### src/rtl/branch_cond_unit.sv
// Holds the NZCV flags and resolves CBZ/CBNZ/B.cond with a same-cycle flag bypass; counts taken branches.
// One-cycle latency to the registered resolved/taken pair; stall freezes all state and leaves br_valid unconsumed.
module branch_cond_unit #(
    parameter int WIDTH = 64,
    parameter int CNT_W = 32
) (
    input  logic             clk,
    input  logic             reset,
    input  logic             stall,
    input  logic             flush,
    input  logic             flag_we,
    input  logic             alu_neg,
    input  logic             alu_zero,
    input  logic             alu_carry,
    input  logic             alu_ovf,
    input  logic             br_valid,
    input  logic [2:0]       br_type,
    input  logic [WIDTH-1:0] br_reg,
    output logic [3:0]       flags_q,
    output logic             br_resolved,
    output logic             br_taken,
    output logic [CNT_W-1:0] taken_cnt
);

    localparam logic [2:0] BR_B    = 3'b000;
    localparam logic [2:0] BR_CBZ  = 3'b001;
    localparam logic [2:0] BR_CBNZ = 3'b010;
    localparam logic [2:0] BR_EQ   = 3'b011;
    localparam logic [2:0] BR_NE   = 3'b100;
    localparam logic [2:0] BR_LT   = 3'b101;
    localparam logic [2:0] BR_GE   = 3'b110;

    localparam logic [CNT_W-1:0] CNT_ONE = 1;
    localparam logic [CNT_W-1:0] CNT_MAX = '1;

    logic [3:0] aluFlags;
    logic [3:0] effFlags;
    logic       opZero;
    logic       condMet;
    logic       takeNow;

    assign aluFlags = {alu_neg, alu_zero, alu_carry, alu_ovf};
    // A flag-setter in EX feeds a dependent B.cond in the same cycle.
    assign effFlags = flag_we ? aluFlags : flags_q;
    assign opZero   = (br_reg == '0);

    always_comb begin
        condMet = 1'b0;
        case (br_type)
            BR_B:    condMet = 1'b1;
            BR_CBZ:  condMet = opZero;
            BR_CBNZ: condMet = ~opZero;
            BR_EQ:   condMet = effFlags[2];
            BR_NE:   condMet = ~effFlags[2];
            BR_LT:   condMet = effFlags[3] != effFlags[0];
            BR_GE:   condMet = effFlags[3] == effFlags[0];
            default: condMet = ~effFlags[1];
        endcase
    end

    assign takeNow = br_valid & ~flush & condMet;

    always_ff @(posedge clk or posedge reset) begin
        if (reset) begin
            flags_q     <= 4'b0000;
            br_resolved <= 1'b0;
            br_taken    <= 1'b0;
            taken_cnt   <= '0;
        end else if (!stall) begin
            if (flag_we) begin
                flags_q <= aluFlags;
            end
            br_resolved <= br_valid & ~flush;
            br_taken    <= takeNow;
            if (takeNow && taken_cnt != CNT_MAX) begin
                taken_cnt <= taken_cnt + CNT_ONE;
            end
        end
    end

endmodule

### config.mk
export PLATFORM = asap7
export DESIGN_NAME = branch_cond_unit
export DESIGN_NICKNAME = d
export VERILOG_FILES = /design/src/rtl/branch_cond_unit.sv
export SDC_FILE = /design/constraint.sdc
export NUM_CORES = 1
export LEC_CHECK = 0
export BUFFER_PORTS_ARGS = -buffer_cell BUFx3_ASAP7_75t_R
export CORE_MARGIN = 1.5
export CORE_UTILIZATION = 45
export CORNER = TC
export DETAILED_ROUTE_END_ITERATION = 16
export PLACE_DENSITY = 0.79
export SLEW_MARGIN = 0
export SYNTH_ARGS = -nofsm -noshare
export SYNTH_HDL_FRONTEND = slang
export SYNTH_SLANG_ARGS = --single-unit
### constraint.sdc
# times in ps, capacitances in fF
create_clock -name clk -period 420 [get_ports clk]
set_input_delay 84 -clock clk [delete_from_list [all_inputs] [get_ports clk]]
set_output_delay 84 -clock clk [all_outputs]
set_load 2 [all_outputs]
==> results of run 1 <==
## where the power goes
group,leakage (nW),switching (mW),internal (mW)
logic,32.7,0.0686,0.0904
clock network,0.955,0.0339,0.0323
registers,7.32,0.0178,0.126
## registers in the layout, summed over array words and instances (netlist names)
signal,flops
br_resolved,1
br_taken,1
taken_cnt,32
flags_q,4
## per-layer routing
layer,vias to the layer above,track usage [%]
M1,1088,-
M2,1462,14.3
M3,244,13.7
M4,33,7.11
M5,0,2.06
M6,0,0
M7,-,0
## critical path: stages, from the launching register on
cell and delay [ps]:
DFFASRHQNx1 67, OR3x1 37, OR4x1 43, OR4x1 40, OR4x1 47, NOR2x1 21
AND5x2 59, AND5x1 50, XNOR2x2 26
## layout by cell type, fill, tap and decap left out, types with 2 or more instances in the layout
cell	Yosys	layout
AND2x2	3	3
AND3x1	13	13
AND4x1	13	13
AND5x1	10	9
AND5x2	1	2
AO21x1	9	9
AOI21x1	2	2
BUFx2	7	6
BUFx3	0	126
DFFASRHQNx1	38	38
INVx1	48	48
NAND2x1	3	3
NAND3x1	2	2
NOR2x1	20	20
OA211x2	3	3
OR3x1	8	8
OR4x1	23	23
TIEHIx1	1	38
XNOR2x1	8	8
XNOR2x2	22	22
## cell type report
class | instances | area, sq um | share of cell area, %
tap | 62 | 1.81 | 3.71
inverter | 48 | 2.10 | 4.31
multi-input combinational | 145 | 16.7 | 34.3
timing repair buffer | 127 | 11.2 | 22.9
tie | 38 | 1.66 | 3.42
clock buffer | 8 | 0.816 | 1.68
sequential | 38 | 14.4 | 29.6
## logic make-up after synthesis
logic type	after synthesis	synth area share (%)
flops	38	42.7
buf+inv	56	8.17
simple gates	97	28.7
other cells	1	0.130
compound gates	17	5.27
xor+xnor	31	15.1
## worst paths after layout
path,endpoint,slack (ps),depth (start not counted)
worst max register to register,taken_cnt[25],12,8
min in group asynchronous,flags_q[2],62,3
worst min register to register,taken_cnt[29],61,1
max in group asynchronous,taken_cnt[24],322,3
worst min-delay path,flags_q[1],42,2
worst max-delay path,taken_cnt[25],12,8
## timing repair
action | in CTS | in global routing
setup endpoints to repair | 3 | 0
setup buffers | 0 | 0
resized for setup | 1 | 0
==> metrics.md, run 1 <==
| Metric | Value |
|---|---|
| Synthesized instance count | 240 |
| Cell Rows | 31 |
| CORE AREA | 72.3 sq um |
| GRT Residual Overflow | 0 |
| Post-layout min period | 408 ps |
| Synth cell types | 25 |
| Hpwl dp | 710 um |
| DR WL/cell | 1.76 um |
| Top Metal Used | M5 |
| CTS tree | done |
| Total die area | 136 sq um |
| Top area cells in the synthesized netlist | DFFASRHQNx1 (43%), XNOR2x2 (10%), OR4x1 (7.0%), INVx1 (6.2%), NOR2x1 (5.2%) |
| Max Root-Sink Buffers | 2 |
| Data required, critical path | 457 ps |
| Pins Over Slew Limit | 0 |
| VDD IR-drop max | 2.05 mV |
| Clk root buf | BUFx2 |
| Via count | 2827 |
| Synth top cells by count | INVx1 (48), DFFASRHQNx1 (38), OR4x1 (23), XNOR2x2 (22), NOR2x1 (20) |
| DRC | 0 |
| Critical path startpoint | taken_cnt[2] |
| CTS Buf Count | 5 |
| Yosys reg bits | 38 |
| M3 routed WL | 353 um |
| Tot Pwr | 369 uW |
| Gr usage total | 7.50% |
| Total routed wirelength | 822 um |
| M4 Routed Length | 184 um |
| Die width | 11.7 um |
| Maximum fanout along the worst path | 11 |
| Fillers | 415 |
| Hold buffers post-CTS | 0 |
| Final WS setup | 12.4 ps |
| Vias per inst | 6.07 |
| Final hold vios | 0 |
| # H-tree levels | 2 |
| Crit Path Class | reg -> reg |
| Antenna-violating nets left | 0 |
| Fin nets | 480 |
| Finished Cell Area | 48.7 sq um |
| Clock latency on the worst-skew pair | 53 ps |
| Total negative slack | 0 ps |
| Count leader, synth | INVx1 |
| Effective utilization at floorplan | 46.7% |
| Outcome | finished, final reports clean |
| Gp weighted congestion | 0.563 |
| Share of layout cells above drive strength 1 | 41.6% |
| Sequential-to-total area share from yosys stat | 42.7% |
| Min-delay worst type | in -> reg |
| Final Non-Filler Cells | 466 |
| Fmax | 2450 MHz |
| Worst Hold Launch | stall |
| M2 WL | 261 um |
| DRT iter0 DRCs | 61 |
| Synthesized area per cell | 0.141 sq um |
| FF-to-FF Start | taken_cnt[2] |
| Ys async rst share | 100% |
| Clk sink count | 38 |
| Final core utilization | 67.3% |
| Die Ht | 11.7 um |
| Pleak | 41.0 nW |
| Detailed Routing Iterations Pass 1 | 4 |
| Top cell type's share of synthesized area | 42.7% |
| CP Capture Type | register |
| Number of global-route vias before repair | 2743 |
| Ys Warns | 1 |
| Pwr dens | 7570 nW/um^2 |
| Worst-Margin Slew | 119 ps |
| Post-synth top area cell | DFFASRHQNx1 |
| Period utilization | 97.0% |
| ANT cells | 0 |
| Max-slew headroom | 62.8% |
| Setup violations, final | 0 |
| # IOs | 115 |
| Max-cap violations | 0 |
| Critical Path AT | 445 ps |
| Largest net degree at the start of global routing | 39 |
| Synthesis-to-finish area growth | 44.3% |
| Clk_skew | 4.93 ps |
| Pre-CTS WS | 2.13 ps |
| Hold slack | 42.3 ps |
| Mapped Area | 33.7 sq um |
| RSZ-0062 raised after global routing | false |
| Placed instance count | 458 |
| Worst-path clk slew | 34 ps |
| IO buf count | 114 |
| Worst setup SP type | register |
| Main synth FF type | DFFASRHQNx1 |
| Placed inst area | 47.7 sq um |
| First-pass GRT wire length | 1330 um |
Note: power is estimated with default switching activity, not from simulation.
==> run 2: changes to the inputs <==
- MAX_ROUTING_LAYER: not set -> M5
==> metrics.md, run 2 (synthesized netlist as in run 1, its figures left out) <==
| Metric | Value |
|---|---|
| Pwr dens | 7300 nW/um^2 (-3.6%) |
| Total die area | 136 sq um (unchanged) |
| Pre-CTS WS | -1.98 ps (-4.10 ps) |
| CORE AREA | 72.3 sq um (unchanged) |
| Crit path buf inv count | 0 (unchanged) |
| FF-to-FF Start | taken_cnt[2] |
| Placed inst area | 47.7 sq um (unchanged) |
| Period utilization | 98.0% (+0.91 points) |
| Min-delay worst type | in -> reg |
| DR WL/cell | 1.78 um (+1.2%) |
| Synthesis-to-finish area growth | 43.4% |
| Clk root buf | BUFx2 |
| Setup Fix Bufs, Post-CTS | 0 (unchanged) |
| Worst setup SP type | register |
| # IOs | 115 (unchanged) |
| Final core utilization | 66.9% (-0.38 points) |
| Switching share of total power | 33.1% (+0.50 points) |
| Max Root-Sink Buffers | 2 (unchanged) |
| Final WS setup | 8.58 ps (-3.81 ps) |
| Max reg flops | 32 (unchanged) |
| Clk sink count | 38 (unchanged) |
| Clk network pwr share | 14.5% (-3.5 points) |
| Worst-path clk slew | 33 ps (-2 ps) |
| Finished Cell Area | 48.4 sq um (-0.57%) |
| Die Ht | 11.7 um (unchanged) |
| Crit-path most repeated cell | OR4x1 |
| Data required, critical path | 454 ps (-3 ps) |
| Fmax | 2430 MHz (-0.93%) |
| Fin nets | 480 (unchanged) |
| Pleak | 40.6 nW (-0.92%) |
| Flop pwr share | 40.6% (+1.7 points) |
| Gp weighted congestion | 0.638 (+13%) |
| Worst-Margin Slew | 120 ps (+1.19 ps) |
| Worst path cell trace | OR3x1, OR4x1, OR4x1, OR4x1, NOR2x1, AND5x2, AND5x1, XNOR2x2 |
| Crit path capture | taken_cnt[25] |
| Final hold vios | 0 (unchanged) |
| Hpwl dp | 715 um (+0.63%) |
| DRC | 0 (unchanged) |
| Most Crowded Layer GR | M2 |
| Most flops, register | taken_cnt |
| Critical path startpoint | taken_cnt[2] |
| Via count | 2764 (-2.2%) |
| Vias per inst | 5.96 (-1.8%) |
| R2R depth | 8 (unchanged) |
| Number of global-route vias before repair | 2789 (+1.7%) |
| Crit Path Class | reg -> reg |
| Critical Path Stages | 8 (unchanged) |
| Most common cell after layout, fill and taps aside | BUFx3 |
| CP top delay family | simple AND/OR/NAND/NOR gates |
| Total negative slack | 0 ps (unchanged) |
| CP Capture Type | register |
| Maximum fanout along the worst path | 11 (unchanged) |
| Largest net degree at the start of global routing | 39 (unchanged) |
| Leading cell types in the layout, fill and taps excluded | BUFx3 (126), INVx1 (48), DFFASRHQNx1 (38), TIEHIx1 (38), OR4x1 (23) |
| Detailed Routing Iterations Pass 1 | 4 (unchanged) |
| # H-tree levels | 2 (unchanged) |
| Outcome | finished, final reports clean |
| Clk_skew | 4.95 ps (+0.0178 ps) |
| M3 usage in global routing | 13.8% (+0.090 points) |
| CTS tree | done |
| GRT M4 Usage | 7.11% (unchanged) |
| Clock latency on the worst-skew pair | 51 ps (about the same) |
| Slowest cell on the critical path | DFFASRHQNx1 |
| GR Layer Usage M2 | 14.6% (+0.25 points) |
| Combinational Power Share | 44.9% (+1.8 points) |
| GRT Residual Overflow | 0 (unchanged) |
| Gr usage total | 9.86% (+2.4 points) |
| ANT cells | 0 (unchanged) |
| Effective utilization at floorplan | 46.7% (unchanged) |
| Antenna-violating nets left | 0 (unchanged) |
| Setup violations, final | 0 (unchanged) |
| IO buf count | 114 (unchanged) |
| Critical path's largest stage delay | 66 ps (about the same) |
| Internal | 236 uW (-4.8%) |
| Share of layout cells above drive strength 1 | 41.3% (-0.29 points) |
| Total routed wirelength | 828 um (+0.73%) |
| Critical Path AT | 446 ps (about the same) |
| CTS Buf Count | 5 (unchanged) |
| Psw | 117 uW (-2.6%) |
| Post-layout min period | 411 ps (+3.81 ps) |
| Die width | 11.7 um (unchanged) |
| Fillers | 412 (-0.72%) |
| Max-slew headroom | 62.4% (-0.37 points) |
| RSZ-0062 raised after global routing | false |
| Hold buffers post-CTS | 0 (unchanged) |
| Cell Rows | 31 (unchanged) |
| DRT iter0 DRCs | 89 (+46%) |
| Worst R2R Setup Slack | 9 ps (-4 ps) |
| Largest regs | taken_cnt: 32 flops, flags_q: 4 flops |
| Reg-to-reg endpoint | taken_cnt[25] |
| Pins Over Slew Limit | 0 (unchanged) |
| Hold slack | 43.9 ps (+1.60 ps) |
| First-pass GRT wire length | 1320 um (-0.60%) |
| VDD IR-drop max | 1.91 mV (-6.8%) |
| Max-cap violations | 0 (unchanged) |
-- run 2: area by class of cell --
cell class                 count  area, sq um  share of cell area (%)
tap                           62         1.81                    3.74
timing repair buffer         127         11.2                    23.1
sequential                    38         14.4                    29.8
tie                           38         1.66                    3.43
clock buffer                   6        0.539                    1.11
inverter                      48         2.10                    4.34
multi-input combinational    145         16.7                    34.5
-- run 2: metrics by stage --
step                      total power, mW  std cells
after floorplan                     0.234        277
after global placement              0.305        458
after detailed placement            0.307        458
after CTS                           0.356        464
after global routing                0.367        464
final                               0.353        464
-- run 2: routing by layer --
layer	up-vias	wire, um
M3	236	353
M4	26	164
M6	0	0
M7	-	0
M5	0	26
M1	1085	-
M2	1417	283
-- run 2: timing repair --
item,CTS,global route
gates resized for setup,1,0
hold endpoints to repair,0,0
setup endpoints to repair,4,0
-- run 2: worst min-delay path by stage --
stage,startpoint,endpoint,cells past startpoint
3_3_place_gp,taken_cnt[29],taken_cnt[29],1
2_1_floorplan,taken_cnt[28],taken_cnt[28],1
5_1_grt,stall,flags_q[1],2
6_report,stall,flags_q[1],2
3_5_place_dp,taken_cnt[23],taken_cnt[23],1
4_1_cts,stall,flags_q[1],2
-- run 2: power groups by stage --
stage	combinational (mW)	sequential [mW]	clock [mW]
floorplan	0.0853	0.149	0
CTS	0.161	0.144	0.0521
finish	0.159	0.143	0.0513
global placement	0.158	0.147	0
detailed placement	0.160	0.147	0
global route	0.167	0.145	0.0553
==> run 3: changes to the inputs <==
- CORE_UTILIZATION: 45 -> 53
- MAX_ROUTING_LAYER: M5 -> not set
- PLACE_DENSITY: 0.79 -> 0.87
- clock period: 420 -> 520 ps (I/O delays scaled with it)
==> metrics.md, run 3 (synthesized netlist as in run 1, its figures left out) <==
| Metric | Value |
|---|---|
| Worst-path clk slew | 34 ps (about the same) |
| Pwr dens | 5880 nW/um^2 (-20%) |
| Cell Rows | 29 (-6.5%) |
| DR WL/cell | 1.80 um (+0.89%) |
| M2 WL | 241 um (-15%) |
| Maximum fanout along the worst path | 18 (+7) |
| CP Capture Type | register |
| PostCTS Resize Cnt | 0 (-1) |
| Clk root buf | BUFx2 |
| Synthesis-to-finish area growth | 40.2% |
| Flop pwr share | 43.1% (+2.5 points) |
| Crit path buf inv count | 0 (unchanged) |
| IO buf count | 114 (unchanged) |
| Max-slew headroom | 66.1% (+3.7 points) |
| R2R depth | 8 (unchanged) |
| Placed instance count | 444 (-3.1%) |
| Total negative slack | 0 ps (unchanged) |
| M3 routed WL | 370 um (+4.8%) |
| # IOs | 115 (unchanged) |
| CTS tree | done |
| Via count | 2824 (+2.2%) |
| Vias per inst | 6.26 (+5.1%) |
| Setup violations, final | 0 (unchanged) |
| Gr usage total | 8.36% (-1.5 points) |
| # H-tree levels | 2 (unchanged) |
| CP top delay family | simple AND/OR/NAND/NOR gates |
| Worst path cell trace | OR3x1, OR4x1, OR4x1, OR4x1, OR3x2, AND5x1, AND5x1, XNOR2x2 |
| Combinational Power Share | 40.9% (-4.0 points) |
| Worst-Margin Slew | 109 ps (-11.7 ps) |
| Internal | 183 uW (-23%) |
| First-pass GRT wire length | 1310 um (-0.91%) |
| Final hold vios | 0 (unchanged) |
| Clk sink count | 38 (unchanged) |
| Clk_skew | 5.93 ps (+0.983 ps) |
| Most flops, register | taken_cnt |
| RSZ-0062 raised after global routing | false |
| Gp weighted congestion | 0.590 (-7.6%) |
| DRC | 0 (unchanged) |
| Max reg flops | 32 (unchanged) |
| Pins Over Slew Limit | 0 (unchanged) |
| Worst setup SP type | register |
| Period utilization | 89.5% (-8.4 points) |
| FF-to-FF Start | taken_cnt[2] |
| Total routed wirelength | 812 um (-1.9%) |
| Pleak | 39.1 nW (-3.7%) |
| Leading cell types in the layout, fill and taps excluded | BUFx3 (116), INVx1 (48), DFFASRHQNx1 (38), TIEHIx1 (38), OR4x1 (23) |
| Antenna-violating nets left | 0 (unchanged) |
| Psw | 95.3 uW (-19%) |
| Slowest cell on the critical path | DFFASRHQNx1 |
| Fin nets | 470 (-2.1%) |
| Setup Fix Bufs, Post-CTS | 0 (unchanged) |
| GRT Residual Overflow | 0 (unchanged) |
| DRT iter0 DRCs | 61 (-31%) |
| Fmax | 2150 MHz (-12%) |
| Clock latency on the worst-skew pair | 53 ps (+2 ps) |
| Crit Path Class | reg -> reg |
| Number of global-route vias before repair | 2751 (-1.4%) |
| Largest net degree at the start of global routing | 37 (-5.1%) |
| CTS Buf Count | 5 (unchanged) |
| Min-delay worst type | in -> async |
| Die width | 11.0 um (-5.8%) |
| Worst R2R Setup Slack | 54 ps (+46 ps) |
| Crit-path most repeated cell | OR4x1 |
| Hold slack | 44.4 ps (+0.472 ps) |
| Reg-to-reg endpoint | taken_cnt[25] |
| Effective utilization at floorplan | 54.3% (+7.6 points) |
| Post-layout min period | 466 ps (+54.2 ps) |
| Critical path's largest stage delay | 73 ps (+7 ps) |
| Max-cap violations | 0 (unchanged) |
| Die Ht | 11.0 um (-5.8%) |
| Switching share of total power | 34.3% (+1.2 points) |
| Share of layout cells above drive strength 1 | 39.7% (-1.6 points) |
| VDD IR-drop max | 1.54 mV (-19%) |
| Final Non-Filler Cells | 451 (-2.8%) |
| Max Root-Sink Buffers | 2 (unchanged) |
| Largest regs | taken_cnt: 32 flops, flags_q: 4 flops |
| Clk network pwr share | 16.0% (+1.5 points) |
| Outcome | finished, final reports clean |
| Hold buffers post-CTS | 0 (unchanged) |
| CORE AREA | 62.2 sq um (-14%) |
| Total die area | 121 sq um (-11%) |
| M4 Routed Length | 174 um (+6.1%) |
| Most common cell after layout, fill and taps aside | BUFx3 |
| Fillers | 338 (-18%) |
| ANT cells | 0 (unchanged) |
| Hpwl dp | 704 um (-1.5%) |
| Detailed Routing Iterations Pass 1 | 3 (-1) |
| Data required, critical path | 557 ps (+103 ps) |
| Critical Path AT | 503 ps (+57 ps) |
run 3: cell types whose count changed in the layout (fill, tap and decap cells not counted), sizes merged:
cell,change
BUF,-10
INV,+1
run 3: layout make-up:
class	count	area (sq um)	area share, %
Clock inverter	1	0.0729	0.154
Tap cell	58	1.69	3.58
Clock buffer	6	0.539	1.14
Tie cell	38	1.66	3.51
Sequential cell	38	14.4	30.5
Timing Repair Buffer	117	10.3	21.8
Multi-Input combinational cell	145	16.5	35.0
Inverter	48	2.10	4.44
run 3: metal layers:
layer / share of wire, % / global-route usage, % / vias to the layer above
M7: 0 / 0 / -
M6: 0 / 0 / 0
M5: 3.2 / 2.61 / 0
M4: 21 / 7.46 / 41
M3: 46 / 16.0 / 262
M2: 30 / 15.2 / 1453
M1: - / - / 1068
run 3: worst max path at each step:
stage,start,endpoint,slack [ps],cells past startpoint
6_report,taken_cnt[2],taken_cnt[25],54,8
5_1_grt,taken_cnt[1],taken_cnt[25],42,8
4_1_cts,taken_cnt[2],taken_cnt[25],58,8
3_5_place_dp,taken_cnt[2],taken_cnt[25],64,8
3_3_place_gp,taken_cnt[1],taken_cnt[25],71,8
2_1_floorplan,taken_cnt[1],taken_cnt[22],106,9
run 3: metrics by stage:
stage / setup WS, ps / area [sq um] / util, % / power, mW
2_1_floorplan: 106 / 35.4 / - / 0.189
3_3_place_gp: 71.1 / 46.7 / 75.1 / 0.234
3_5_place_dp: 64.3 / 46.7 / 75.1 / 0.237
4_1_cts: 58.2 / 47.3 / 76.1 / 0.279
5_1_grt: 42.2 / 47.3 / 76.1 / 0.288
6_report: 54.4 / 47.3 / 76.1 / 0.278
run 3: power by group through the flow:
stage	registers (mW)	clock network (mW)	logic, mW
2_1_floorplan	0.120	0	0.0689
3_3_place_gp	0.122	0	0.113
3_5_place_dp	0.123	0	0.114
4_1_cts	0.120	0.0450	0.114
5_1_grt	0.121	0.0477	0.119
6_report	0.120	0.0445	0.114
run 3: worst register-to-register path, stage delays in order (launching register included):
cell	delay, ps
DFFASRHQNx1	73
OR3x1	40
OR4x1	51
OR4x1	41
OR4x1	46
OR3x2	60
AND5x1	62
AND5x1	46
XNOR2x2	30
